## src/rtl/vend_pkg.sv

```systemverilog
// vend_pkg: shared definitions for the vending transaction controller.
//   state_e  - FSM state encoding (also driven out on the state port)
//   COIN5/COIN10 - the only coin values the acceptor may credit
//   CHG_UNIT - value of one change coin ejected by the hopper
//   CREDIT_W - width of the credit register
package vend_pkg;

  localparam int CREDIT_W = 6;

  typedef enum logic [1:0] {
    S_IDLE   = 2'b00,
    S_CREDIT = 2'b01,
    S_VEND   = 2'b10,
    S_CHANGE = 2'b11
  } state_e;

  localparam logic [3:0]          COIN5    = 4'd5;
  localparam logic [3:0]          COIN10   = 4'd10;
  localparam logic [CREDIT_W-1:0] CHG_UNIT = CREDIT_W'(5);

endpackage

```

## src/rtl/vend_idle_timer.sv

```systemverilog
// vend_idle_timer: counts enabled cycles since the last clear and flags
// the cycle on whose closing edge the count reaches TIMEOUT.
//   clk      - clock, rising edge
//   rst      - asynchronous active-low reset
//   clr_i    - clear the count (takes priority over en_i)
//   en_i     - count this cycle
//   expire_o - combinational: this edge brings the count to TIMEOUT
module vend_idle_timer
  import vend_pkg::*;
#(
  parameter int TIMEOUT = 1000
) (
  input  logic clk,
  input  logic rst,
  input  logic clr_i,
  input  logic en_i,
  output logic expire_o
);

  localparam int W = (TIMEOUT < 2) ? 1 : $clog2(TIMEOUT + 1);

  logic [W-1:0] cnt_q, cnt_d;

  always_comb begin
    cnt_d = cnt_q;
    if (clr_i) begin
      cnt_d = '0;
    end else if (en_i) begin
      cnt_d = cnt_q + W'(1);
    end
  end

  assign expire_o = en_i && !clr_i && (cnt_q == W'(TIMEOUT - 1));

  always_ff @(posedge clk or negedge rst) begin
    if (!rst) begin
      cnt_q <= '0;
    end else begin
      cnt_q <= cnt_d;
    end
  end

endmodule

```

## src/rtl/vend_ctrl.sv

```systemverilog
// vend_ctrl: vending transaction controller. Accumulates coin credit,
// runs one dispense per purchase over a req/ack handshake and pays back
// leftover or cancelled credit as 5-unit change coins.
//   clk, rst              - clock (rising edge), async active-low reset
//   coin_valid, coin      - one-cycle coin strobe with coin value
//   sel_valid, cancel     - one-cycle purchase / refund requests
//   vend_req, vend_ack    - dispenser handshake
//   chg_req, chg_ack      - change-hopper handshake (one coin per ack)
//   coin_reject           - one-cycle pulse for a coin that was not credited
//   credit, state         - current credit and FSM state
module vend_ctrl
  import vend_pkg::*;
#(
  parameter int PRICE      = 15,
  parameter int MAX_CREDIT = 35,
  parameter int TIMEOUT    = 1000
) (
  input  logic                clk,
  input  logic                rst,
  input  logic                coin_valid,
  input  logic [3:0]          coin,
  input  logic                sel_valid,
  input  logic                cancel,
  output logic                vend_req,
  input  logic                vend_ack,
  output logic                chg_req,
  input  logic                chg_ack,
  output logic                coin_reject,
  output logic [CREDIT_W-1:0] credit,
  output logic [1:0]          state
);

  localparam int                  SUM_W   = CREDIT_W + 1;
  localparam logic [CREDIT_W-1:0] PRICE_C = CREDIT_W'(PRICE);

  state_e              state_q, state_d;
  logic [CREDIT_W-1:0] credit_q, credit_d;
  logic                vend_req_q, vend_req_d;
  logic                chg_req_q, chg_req_d;
  logic                coin_reject_q, coin_reject_d;

  logic [SUM_W-1:0] coin_sum;
  logic             coin_legal;
  logic             coin_ok;
  logic             tmr_clr;
  logic             tmr_expire;

  // One extra bit so the ceiling check cannot wrap.
  assign coin_sum   = {1'b0, credit_q} + SUM_W'(coin);
  assign coin_legal = (coin == COIN5) || (coin == COIN10);
  assign coin_ok    = coin_valid && coin_legal
                   && ((state_q == S_IDLE) || (state_q == S_CREDIT))
                   && (coin_sum <= SUM_W'(MAX_CREDIT))
                   && !sel_valid && !cancel;

  // Held clear outside CREDIT, so entering CREDIT always starts from zero.
  assign tmr_clr = (state_q != S_CREDIT) || coin_valid || sel_valid;

  vend_idle_timer #(
    .TIMEOUT(TIMEOUT)
  ) u_idle_timer (
    .clk      (clk),
    .rst      (rst),
    .clr_i    (tmr_clr),
    .en_i     (1'b1),
    .expire_o (tmr_expire)
  );

  always_comb begin
    state_d       = state_q;
    credit_d      = credit_q;
    coin_reject_d = coin_valid && !coin_ok;

    unique case (state_q)
      S_IDLE: begin
        if (coin_ok) begin
          credit_d = coin_sum[CREDIT_W-1:0];
          state_d  = S_CREDIT;
        end
      end
      S_CREDIT: begin
        if (cancel) begin
          state_d = S_CHANGE;
        end else if (sel_valid) begin
          if (credit_q >= PRICE_C) begin
            credit_d = credit_q - PRICE_C;
            state_d  = S_VEND;
          end
        end else if (coin_ok) begin
          credit_d = coin_sum[CREDIT_W-1:0];
        end else if (tmr_expire) begin
          state_d = S_CHANGE;
        end
      end
      S_VEND: begin
        if (vend_ack) begin
          state_d = (credit_q == '0) ? S_IDLE : S_CHANGE;
        end
      end
      S_CHANGE: begin
        if (chg_ack) begin
          credit_d = credit_q - CHG_UNIT;
          if (credit_q == CHG_UNIT) begin
            state_d = S_IDLE;
          end
        end
      end
      default: state_d = S_IDLE;
    endcase

    // Requests decoded from the next state so they are plain flops.
    vend_req_d = (state_d == S_VEND);
    chg_req_d  = (state_d == S_CHANGE);
  end

  always_ff @(posedge clk or negedge rst) begin
    if (!rst) begin
      state_q       <= S_IDLE;
      credit_q      <= '0;
      vend_req_q    <= 1'b0;
      chg_req_q     <= 1'b0;
      coin_reject_q <= 1'b0;
    end else begin
      state_q       <= state_d;
      credit_q      <= credit_d;
      vend_req_q    <= vend_req_d;
      chg_req_q     <= chg_req_d;
      coin_reject_q <= coin_reject_d;
    end
  end

  assign vend_req    = vend_req_q;
  assign chg_req     = chg_req_q;
  assign coin_reject = coin_reject_q;
  assign credit      = credit_q;
  assign state       = state_q;

endmodule
```

## config.mk

```make
export PLATFORM = asap7
export DESIGN_NAME = vend_ctrl
export DESIGN_NICKNAME = d
export VERILOG_FILES = /design/src/rtl/vend_pkg.sv /design/src/rtl/vend_idle_timer.sv /design/src/rtl/vend_ctrl.sv
export SDC_FILE = /design/constraint.sdc
export NUM_CORES = 1
export LEC_CHECK = 0
export BUFFER_PORTS_ARGS = -buffer_cell BUFx2_ASAP7_75t_R
export CAP_MARGIN = 25
export CORE_AREA = 1.2 1.2 8.4 10.3
export CORNER = TC
export CTS_CLUSTER_DIAMETER = 15
export DETAILED_ROUTE_END_ITERATION = 16
export DIE_AREA = 0 0 9.6 11.5
export PLACE_DENSITY = 0.63
export SYNTH_ARGS = -nofsm -noshare
export SYNTH_HDL_FRONTEND = slang
export SYNTH_HIERARCHICAL = 1
export SYNTH_MINIMUM_KEEP_SIZE = 0
export SYNTH_SLANG_ARGS = --single-unit
```

## constraint.sdc

```tcl
# times in ps, capacitances in fF
create_clock -name clk -period 400 [get_ports clk]
set_clock_uncertainty 5 [all_clocks]
set_input_delay 40 -clock clk [delete_from_list [all_inputs] [get_ports clk]]
set_output_delay 40 -clock clk [all_outputs]
set_load 3 [all_outputs]
```

==> results of run 1 <==
## critical path, cell delays in order (launching register included)
cell and delay [ps]:
DFFASRHQNx1 88, INVx8 11, AND2x4 20, FAx1 25, BUFx3 29, MAJx2 26
MAJx2 24, XNOR2x2 36, AO32x2 51, AO221x1 37, AOI21x1 15, OA31x2 27
## layout make-up
cell class                 instances  share of cell area
timing repair buffer              38              0.0916
multi-input combinational        150               0.515
sequential                        21               0.243
inverter                          30              0.0467
tap                               66              0.0587
clock buffer                       4              0.0129
tie                               24              0.0320
## cells in the final DEF (no fill, tap or decap), drive strengths merged
cell / n
AND4: 5
AO211: 1
INV: 30
NOR2: 10
OR3: 7
AO32: 3
AO21: 16
AO221: 5
NAND2: 8
OA33: 1
TIEHI: 24
OR2: 6
OR4: 4
OAI21: 6
XNOR2: 13
OA21: 14
AND2: 14
OA22: 2
MAJ: 2
AOI221: 1
XOR2: 3
DFFASRHQN: 21
OA31: 1
AND3: 13
OA211: 3
FA: 1
OAI22: 3
AOI21: 5
AO22: 1
OR5: 2
BUF: 42
## how the worst max path moves through the flow
stage / startpoint / end / depth (start not counted)
6_report: credit[0]$_DFFE_PN0P_ / credit[3]$_DFFE_PN0P_ / 11
5_1_grt: credit[0]$_DFFE_PN0P_ / credit[3]$_DFFE_PN0P_ / 11
4_1_cts: credit[0]$_DFFE_PN0P_ / credit[3]$_DFFE_PN0P_ / 10
3_5_place_dp: credit[0]$_DFFE_PN0P_ / credit[3]$_DFFE_PN0P_ / 10
3_3_place_gp: credit[0]$_DFFE_PN0P_ / credit[3]$_DFFE_PN0P_ / 10
2_1_floorplan: credit[0]$_DFFE_PN0P_ / credit[3]$_DFFE_PN0P_ / 12
## cell usage after synthesis, types with 2 or more instances
library cell,instances
INVx1,23
DFFASRHQNx1,21
AO21x1,16
OA21x2,14
AND2x2,12
AND3x1,12
XNOR2x2,11
NOR2x1,10
NAND2x1,8
OR3x1,7
OAI21x1,6
AND4x1,5
AOI21x1,5
INVx2,5
OR2x2,5
AO221x1,4
BUFx6f,4
AO32x1,3
OA211x2,3
OAI22x1,3
OR4x2,3
XOR2x2,3
AND2x4,2
BUFx3,2
BUFx4f,2
MAJx2,2
OA22x2,2
OR5x1,2
TIEHIx1,2
XNOR2x1,2
## metal layers
metal / up-vias / wire length (um)
M1: 816 / -
M2: 1167 / 204
M3: 92 / 316
M4: 14 / 41
M5: 0 / 16
M6: 0 / 0
M7: - / 0
## sequential cells by signal, summed over array words and instances (netlist names)
register,flops
vend_req,1
credit,6
u_idle_timer/cnt_q,10
state,2
chg_req,1
coin_reject,1
## metrics by stage
| stage | cell area (um^2) | setup TNS [ps] |
|---|---|---|
| floorplan | 28.7 | -30.0 |
| detailed placement | 32.2 | -108 |
| CTS | 32.7 | -85.2 |
| finish | 32.8 | -20.5 |
| global placement | 32.2 | -57.4 |
| global route | 32.8 | -108 |
## repair_timing
item,in CTS,in global routing
pin swaps,5,2
endpoints found under the setup margin,10,10
hold endpoints to repair,21,0
resized for setup,1,0
setup buffers,0,1
hold buffers,1,0
## kinds of logic after synthesis
logic type                 count (synthesis)  synth area share
and+or+nand+nor                           69             0.234
xor gates and xnor gates                  16            0.0938
buffers and inverters                     40             0.103
DFF                                       21             0.288
adders and majority gates                  3            0.0169
other                                      2           0.00316
AOI/OAI and AO/OA                         62             0.261
## report_power, final
group / internal, mW / leakage [nW] / switching, mW / total [mW]
Combinational: 0.147 / 20.8 / 0.131 / 0.279
Sequential: 0.0634 / 3.44 / 0.0174 / 0.0809
Clock: 0.0182 / 0.512 / 0.0210 / 0.0393
==> results.py, run 1 <==
metrics = {
    "sta": {
        "slew_violations": 0,
        "finalCritPeriodShare": 1.02,
        "max_slew.worst_pin.slew_ps": 106,
        "final_hold_viol_count": 0,
        "timing.hold.ws_ps": 1.72,
        "relSlewSlack": 0.668,
        "fmax_mhz": 2460,
        "worst_slack_ps": -6.65,
        "rsz0062_at_grt": "yes",
        "setup_violations": 6,
        "period_needed_ps": 407,
    },
    "cts": {
        "clk_pin_slew_worst_paths_ps": 40,
        "clockBufferDepth": 2,
        "insertion_delay_ps": 49,
        "cts_tree": "built",
        "cts_root_buffer": "BUFx2",
        "htree_levels": 1,
        "cts_buffers": 3,
        "clock-sinks": 21,
    },
    "global_routing": {
        "gr-usage-m4": 0.0132,
        "overflow": 0,
        "grt_max_degree": 22,
        "grt_busiest_layer": "M3",
        "grtUsageTotal": 0.0651,
        "grt_pass1_wl_um": 929,
        "globalRoutem2Util": 0.132,
        "grt_pass1_vias": 1983,
        "grt_use_m3": 0.148,
    },
    "layout": {
        "fillers": 362,
        "layout.cells.non_filler": 333,
        "regArea_um2": 7.96,
        "utilization": 0.516,
        "multi_input_area_um2": 16.9,
        "drive_above_1_share": 0.427,
        "diodes": 0,
        "area_growth_pct": 18.5,
        "fin_nets": 280,
    },
    "detailed_routing": {
        "wl_um": 578,
        "drc": 0,
        "ant_nets": 0,
        "wire_per_inst_um": 1.74,
        "drt_pass1_iterations": 3,
        "vias": 2089,
        "drt_iter0_drc": 27,
        "viasPerCell": 6.27,
    },
    "worst_setup_path": {
        "r2r-end": "credit[3]$_DFFE_PN0P_",
        "reg2reg_slack_ps": -7,
        "worstPathArrival_ps": 440,
        "cp.required_ps": 433,
        "path_class": "reg -> reg",
        "r2r_cells": 11,
        "rr_startpoint": "credit[0]$_DFFE_PN0P_",
        "start_kind": "flop",
        "crit_path_max_fanout": 7,
        "end_kind": "flop",
    },
    "synthesis": {
        "yosys_warnings": 33,
        "synth_seq_cells": 21,
        "synth_cell_type_count": 44,
        "synth_seq_area_share": 0.288,
        "netlist_area_um2": 27.7,
        "yosys.area.top_type": "DFFASRHQNx1",
        "syn_inst": 213,
        "synth_ff_type": "DFFASRHQNx1",
        "synth.top_cell.area_share": 0.288,
        "syn_avg_cell_area_um2": 0.130,
        "synth.area.top_cells": "DFFASRHQNx1 29%, XNOR2x2 6.4%, OA21x2 5.2%",
        "synthArstFlopShare": 1.00,
    },
    "placement": {
        "dp_hpwl_um": 446,
        "dp_slack_ps": -19.3,
        "gp_routability_congestion": 0.537,
        "io_buffer_count": 21,
        "place_inst": 327,
    },
    "power": {
        "vdd_drop_max_uv": 2140,
        "design_power_total_mw": 0.399,
        "p_leak_nw": 24.8,
        "powerDensity_nw_per_um2": 12200,
    },
    "floorplanning": {
        "die_w_um": 9.60,
        "die-height_um": 11.5,
        "rows": 33,
        "io_pins": 22,
        "die_area_um2": 110,
        "coreArea_um2": 63.5,
        "start_util": 0.436,
    },
    "worst_hold_path": {
        "holdPathStages": 2,
        "min_path_type": "in -> reg",
        "holdCritStartpoint": "coin_valid",
        "min_to": "coin_reject$_DFF_PN0_",
    },
    "outcome": {
        "violations": "negative setup slack",
        "outcome": "finished with violations",
    },
    "flow_run": {
        "maxCapViolCount": 0,
    },
}
Power figures use the tool's default switching activity.
==> inputs of run 2 (changes only) <==
--- a/config.mk
+++ b/config.mk
@@ -5,14 +5,14 @@
 export SDC_FILE = /design/constraint.sdc
 export NUM_CORES = 1
 export LEC_CHECK = 0
-export BUFFER_PORTS_ARGS = -buffer_cell BUFx2_ASAP7_75t_R
 export CAP_MARGIN = 25
 export CORE_AREA = 1.2 1.2 8.4 10.3
 export CORNER = TC
 export CTS_CLUSTER_DIAMETER = 15
 export DETAILED_ROUTE_END_ITERATION = 16
 export DIE_AREA = 0 0 9.6 11.5
-export PLACE_DENSITY = 0.63
+export DONT_BUFFER_PORTS = 1
+export PLACE_DENSITY = 0.6
 export SYNTH_ARGS = -nofsm -noshare
 export SYNTH_HDL_FRONTEND = slang
 export SYNTH_HIERARCHICAL = 1
==> results.py, run 2 (same netlist as run 1, synthesis figures left out) <==
metrics = {
    "outcome": {
        "outcome": "finished with violations",
        "violations": "negative setup slack",
    },
    "worst_setup_path": {
        "worstSetupStartpoint": "credit[0]$_DFFE_PN0P_",
        "slowest_stage": "DFFASRHQNx1",
        "end_kind": "flop",
        "crit_path_max_fanout": 7,
        "crit_path_cell_trace": "INVx8 -> AND2x4 -> FAx1 -> BUFx3 -> MAJx2 -> MAJx2 -> XNOR2x2 -> AO32x2 -> AO221x1 -> AOI21x1 -> OA31x2",
        "path_class": "reg -> reg",
        "max_stage_delay_ps": 88,
        "start_kind": "flop",
        "rr_startpoint": "credit[0]$_DFFE_PN0P_",
        "cp.required_ps": 434,
        "worstPathArrival_ps": 439,
        "critical_path.most_common_cell": "MAJx2",
    },
    "power": {
        "p_leak_nw": 23.7,
        "comb_power_share": 0.694,
        "p_clk_frac": 0.101,
        "design_power_total_mw": 0.396,
        "p_sw_frac": 0.427,
        "p_int_mw": 0.227,
        "vdd_drop_max_uv": 2120,
        "p_switching_mw": 0.169,
        "powerDensity_nw_per_um2": 12500,
        "pwr-share-seq": 0.205,
    },
    "sta": {
        "rsz0062_at_grt": "yes",
        "max_slew.worst_pin.slew_ps": 96.4,
        "fmax_mhz": 2470,
        "setup-tns-final_ps": -10.5,
        "timing.hold.ws_ps": 2.29,
        "finalCritPeriodShare": 1.01,
        "final_hold_viol_count": 0,
        "worst_slack_ps": -4.94,
        "period_needed_ps": 405,
        "slew_violations": 0,
        "relSlewSlack": 0.699,
        "setup_violations": 5,
    },
    "floorplanning": {
        "io_pins": 22,
        "start_util": 0.436,
        "rows": 33,
        "die-height_um": 11.5,
        "die_w_um": 9.60,
        "coreArea_um2": 63.5,
        "die_area_um2": 110,
    },
    "cts": {
        "clk_pin_slew_worst_paths_ps": 42,
        "cts_buffers": 3,
        "cts_tree": "built",
        "cts_root_buffer": "BUFx2",
        "clockBufferDepth": 2,
        "clock-sinks": 21,
        "insertion_delay_ps": 50,
        "htree_levels": 1,
    },
    "global_routing": {
        "grt_pass1_vias": 1891,
        "grt_max_degree": 22,
        "grtUsageTotal": 0.0649,
        "grt_pass1_wl_um": 912,
        "overflow": 0,
    },
    "flow_run": {
        "maxCapViolCount": 0,
    },
    "placement": {
        "place_inst": 307,
        "gp_routability_congestion": 0.537,
        "dp_hpwl_um": 453,
        "io_buffer_count": 0,
    },
    "detailed_routing": {
        "viasPerCell": 6.31,
        "ant_nets": 0,
        "drc": 0,
        "wl_um": 588,
        "vias": 1999,
        "drt_pass1_iterations": 3,
        "drt_iter0_drc": 56,
        "wire_per_inst_um": 1.85,
    },
    "layout": {
        "layout_commonest_cell": "TIEHIx1",
        "fin_nets": 264,
        "regArea_um2": 7.96,
        "utilization": 0.500,
        "fillers": 358,
        "largest_reg_flops": 10,
        "most-common-layout-cells": "24 x TIEHIx1, 23 x INVx1, 21 x DFFASRHQNx1",
        "diodes": 0,
        "area_growth_pct": 14.7,
        "layout.cells.non_filler": 317,
        "drive_above_1_share": 0.390,
        "regMostFlops": "u_idle_timer/cnt_q",
        "multi_input_area_um2": 17.0,
    },
    "worst_hold_path": {
        "holdCritStartpoint": "cancel",
        "min_path_type": "in -> reg",
    },
}
==> run 2: cell types whose count changed in the layout (fill, tap and decap cells not counted) <==
cell | before | now
BUFx3 | 16 | 18
BUFx2 | 25 | 7
OR2x2 | 5 | 4
OR2x6 | 1 | 2
==> run 2: through the flow <==
| stage | cell area [um^2] | worst slack (ps) |
|---|---|---|
| 2_1_floorplan | 28.7 | -10.1 |
| 3_5_place_dp | 30.7 | -16.9 |
| 6_report | 31.7 | -4.94 |
| 3_3_place_gp | 30.7 | -12.0 |
| 4_1_cts | 31.6 | -9.99 |
| 5_1_grt | 31.7 | -15.5 |
==> run 2: worst paths after layout <==
path                                                           to  slack (ps)  depth (start not counted)
worst max-delay path                        credit[3]$_DFFE_PN0P_          -5                         11
worst min-delay path                           state[0]$_DFF_PN0_           2                          4
worst max register to register              credit[3]$_DFFE_PN0P_          -5                         11
worst min register to register  u_idle_timer/cnt_q[8]$_DFFE_PN0P_          66                          2
max in group asynchronous       u_idle_timer/cnt_q[2]$_DFFE_PN0P_         357                          2
min in group asynchronous                   credit[1]$_DFFE_PN0P_           6                          2
==> run 2: final cells by class <==
cell class | instances | share of cell area
inverters | 30 | 0.0482
flip-flops and latches | 21 | 0.251
multi-input cells | 150 | 0.535
clock buffers | 4 | 0.0133
well taps | 66 | 0.0606
repair buffers | 22 | 0.0588
tie cells | 24 | 0.0331
==> run 2: metal layers <==
metal,routed length [um],up-vias,global-route usage
M5,16,0,0.0171
M7,0,-,0
M6,0,0,0
M3,318,85,0.144
M2,215,1116,0.136
M1,-,783,-
M4,38,15,0.0155
==> run 2: power groups by stage <==
stage               Clock [mW]  Sequential [mW]  Combinational [mW]
floorplan                    0           0.0727               0.240
global placement             0           0.0830               0.264
detailed placement           0           0.0829               0.265
CTS                     0.0395           0.0813               0.270
global route            0.0408           0.0822               0.286
finish                  0.0400           0.0813               0.275
==> run 2: timing repair <==
item | 4_1_cts | 5_1_grt
cloned | 0 | 0
endpoints found under the setup margin | 10 | 10
gates resized for setup | 1 | 1
setup buffers | 1 | 1
hold endpoints to repair | 22 | 0
pin swaps | 6 | 7
hold buffers | 4 | 0
==> run 2: worst max-delay path, delay by kind of cell, from the launching register on <==
kind            cells  cell delay (ps)
compound gates      4              129
flops               1               88
fa+ha+maj           3               75
buf+inv             2               40
xor+xnor            1               36
simple gates        1               20
==> inputs of run 3 (changes only) <==
--- a/config.mk
+++ b/config.mk
@@ -8,11 +8,12 @@
 export CAP_MARGIN = 25
 export CORE_AREA = 1.2 1.2 8.4 10.3
 export CORNER = TC
-export CTS_CLUSTER_DIAMETER = 15
+export CTS_CLUSTER_DIAMETER = 8
 export DETAILED_ROUTE_END_ITERATION = 16
 export DIE_AREA = 0 0 9.6 11.5
 export DONT_BUFFER_PORTS = 1
 export PLACE_DENSITY = 0.6
+export SETUP_SLACK_MARGIN = 5.0
 export SYNTH_ARGS = -nofsm -noshare
 export SYNTH_HDL_FRONTEND = slang
 export SYNTH_HIERARCHICAL = 1
==> results.py, run 3 (same netlist as run 1, synthesis figures left out) <==
metrics = {
    "layout": {
        "layout.cells.non_filler": 317,
        "fin_nets": 264,
        "largest_reg_flops": 10,
        "diodes": 0,
        "multi_input_area_um2": 17.0,
        "area_growth_pct": 14.4,
        "fillers": 368,
        "final_area_um2": 31.7,
        "regArea_um2": 7.96,
        "most-common-layout-cells": "24 x TIEHIx1, 23 x INVx1, 21 x DFFASRHQNx1",
        "drive_above_1_share": 0.394,
        "layout_commonest_cell": "TIEHIx1",
        "regMostFlops": "u_idle_timer/cnt_q",
    },
    "outcome": {
        "outcome": "finished with violations",
        "violations": "negative setup slack",
    },
    "detailed_routing": {
        "drt_iter0_drc": 52,
        "vias": 2032,
        "drt_pass1_iterations": 3,
        "viasPerCell": 6.41,
        "wirelength_m2_um": 208,
        "ant_nets": 0,
        "wl_um": 575,
        "route.m4.wl_um": 42,
        "wire_per_inst_um": 1.81,
        "drc": 0,
        "wl_m3_um": 308,
    },
    "cts": {
        "cts_root_buffer": "BUFx2",
        "cts_buffers": 3,
        "clockBufferDepth": 2,
        "insertion_delay_ps": 49,
        "cts_tree": "built",
        "clock-sinks": 21,
        "htree_levels": 1,
        "clk_pin_slew_worst_paths_ps": 38,
    },
    "floorplanning": {
        "die_w_um": 9.60,
        "io_pins": 22,
        "start_util": 0.436,
        "die_area_um2": 110,
        "coreArea_um2": 63.5,
        "rows": 33,
        "die-height_um": 11.5,
    },
    "worst_setup_path": {
        "cp.required_ps": 433,
        "worstPathArrival_ps": 444,
        "critical_path.most_common_cell": "AO221x1",
        "crit_path_max_fanout": 7,
        "crit_path_cell_trace": "INVx8 -> AND2x4 -> FAx1 -> OA22x2 -> AO221x1 -> XNOR2x2 -> AO32x2 -> NAND2x2 -> AO221x1 -> OA31x2",
        "end_kind": "flop",
        "path_class": "reg -> reg",
        "max_stage_delay_ps": 87,
        "start_kind": "flop",
        "slowest_stage": "DFFASRHQNx1",
    },
    "sta": {
        "relSlewSlack": 0.702,
        "max_slew.worst_pin.slew_ps": 95.3,
        "worst_slack_ps": -10.9,
        "fmax_mhz": 2430,
        "period_needed_ps": 411,
        "setup_violations": 8,
        "rsz0062_at_grt": "yes",
        "slew_violations": 0,
        "setup-tns-final_ps": -53.7,
        "finalCritPeriodShare": 1.03,
        "final_hold_viol_count": 0,
        "timing.hold.ws_ps": 4.64,
    },
    "placement": {
        "gp_routability_congestion": 0.523,
        "place_inst": 307,
        "dpl_cell_area_um2": 30.7,
        "dp_hpwl_um": 452,
        "io_buffer_count": 0,
    },
    "power": {
        "vdd_drop_max_uv": 2020,
        "powerDensity_nw_per_um2": 12000,
        "design_power_total_mw": 0.379,
        "p_leak_nw": 23.8,
    },
    "global_routing": {
        "overflow": 0,
        "grt_max_degree": 22,
        "grt_pass1_vias": 1857,
        "grt_pass1_wl_um": 923,
        "grtUsageTotal": 0.0650,
    },
    "worst_hold_path": {
        "min_path_type": "in -> reg",
    },
    "flow_run": {
        "maxCapViolCount": 0,
    },
}
==> run 3: per-stage QoR <==
stage	util	setup slack, ps
2_1_floorplan	-	-10.1
5_1_grt	0.498	-22.6
3_5_place_dp	0.484	-18.9
6_report	0.498	-10.9
4_1_cts	0.494	-11.0
3_3_place_gp	0.484	-11.9
==> run 3: path summary, 6_finish.rpt <==
kind / from / end / slack [ps] / depth (start not counted)
worst max-delay path: credit[0]$_DFFE_PN0P_ / credit[3]$_DFFE_PN0P_ / -11 / 10
worst min-delay path: cancel / state[0]$_DFF_PN0_ / 5 / 4
worst max register to register: credit[0]$_DFFE_PN0P_ / credit[3]$_DFFE_PN0P_ / -11 / 10
worst min register to register: u_idle_timer/cnt_q[8]$_DFFE_PN0P_ / u_idle_timer/cnt_q[8]$_DFFE_PN0P_ / 67 / 2
max in group asynchronous: rst / credit[5]$_DFFE_PN0P_ / 354 / 2
min in group asynchronous: rst / credit[2]$_DFFE_PN0P_ / 9 / 2
==> run 3: timing repair <==
item / 4_1_cts / 5_1_grt
endpoints found under the setup margin: 10 / 11
hold endpoints to repair: 22 / 0
setup buffers: 0 / 2
pin swaps: 7 / 5
resized for setup: 1 / 3
hold buffers: 4 / 0
==> run 3: area by class of cell <==
type                    instances  share of cell area
multi-input cells             150               0.536
flip-flops and latches         21               0.251
repair buffers                 22              0.0608
well taps                      66              0.0608
inverters                      30              0.0484
tie cells                      24              0.0332
clock buffers                   4             0.00921
==> run 3: worst max-delay path: cells and delay by family (launching register included) <==
| family | cells | cell delay, ps |
|---|---|---|
| AOI/OAI and AO/OA | 5 | 172 |
| DFF | 1 | 87 |
| and+or+nand+nor | 2 | 42 |
| adders and majority gates | 1 | 42 |
| xor gates and xnor gates | 1 | 39 |
| buffers and inverters | 1 | 11 |
==> run 3: layer usage <==
metal	share of wire	global-route usage
M2	0.36	0.137
M3	0.54	0.143
M4	0.073	0.0174
M5	0.028	0.0164
M6	0	0
M7	0	0
==> run 3: report_power, final <==
part / switching, mW / internal [mW] / total (mW)
clock: 0.0199 / 0.0102 / 0.0302
sequential: 0.0160 / 0.0635 / 0.0795
combinational: 0.130 / 0.140 / 0.270
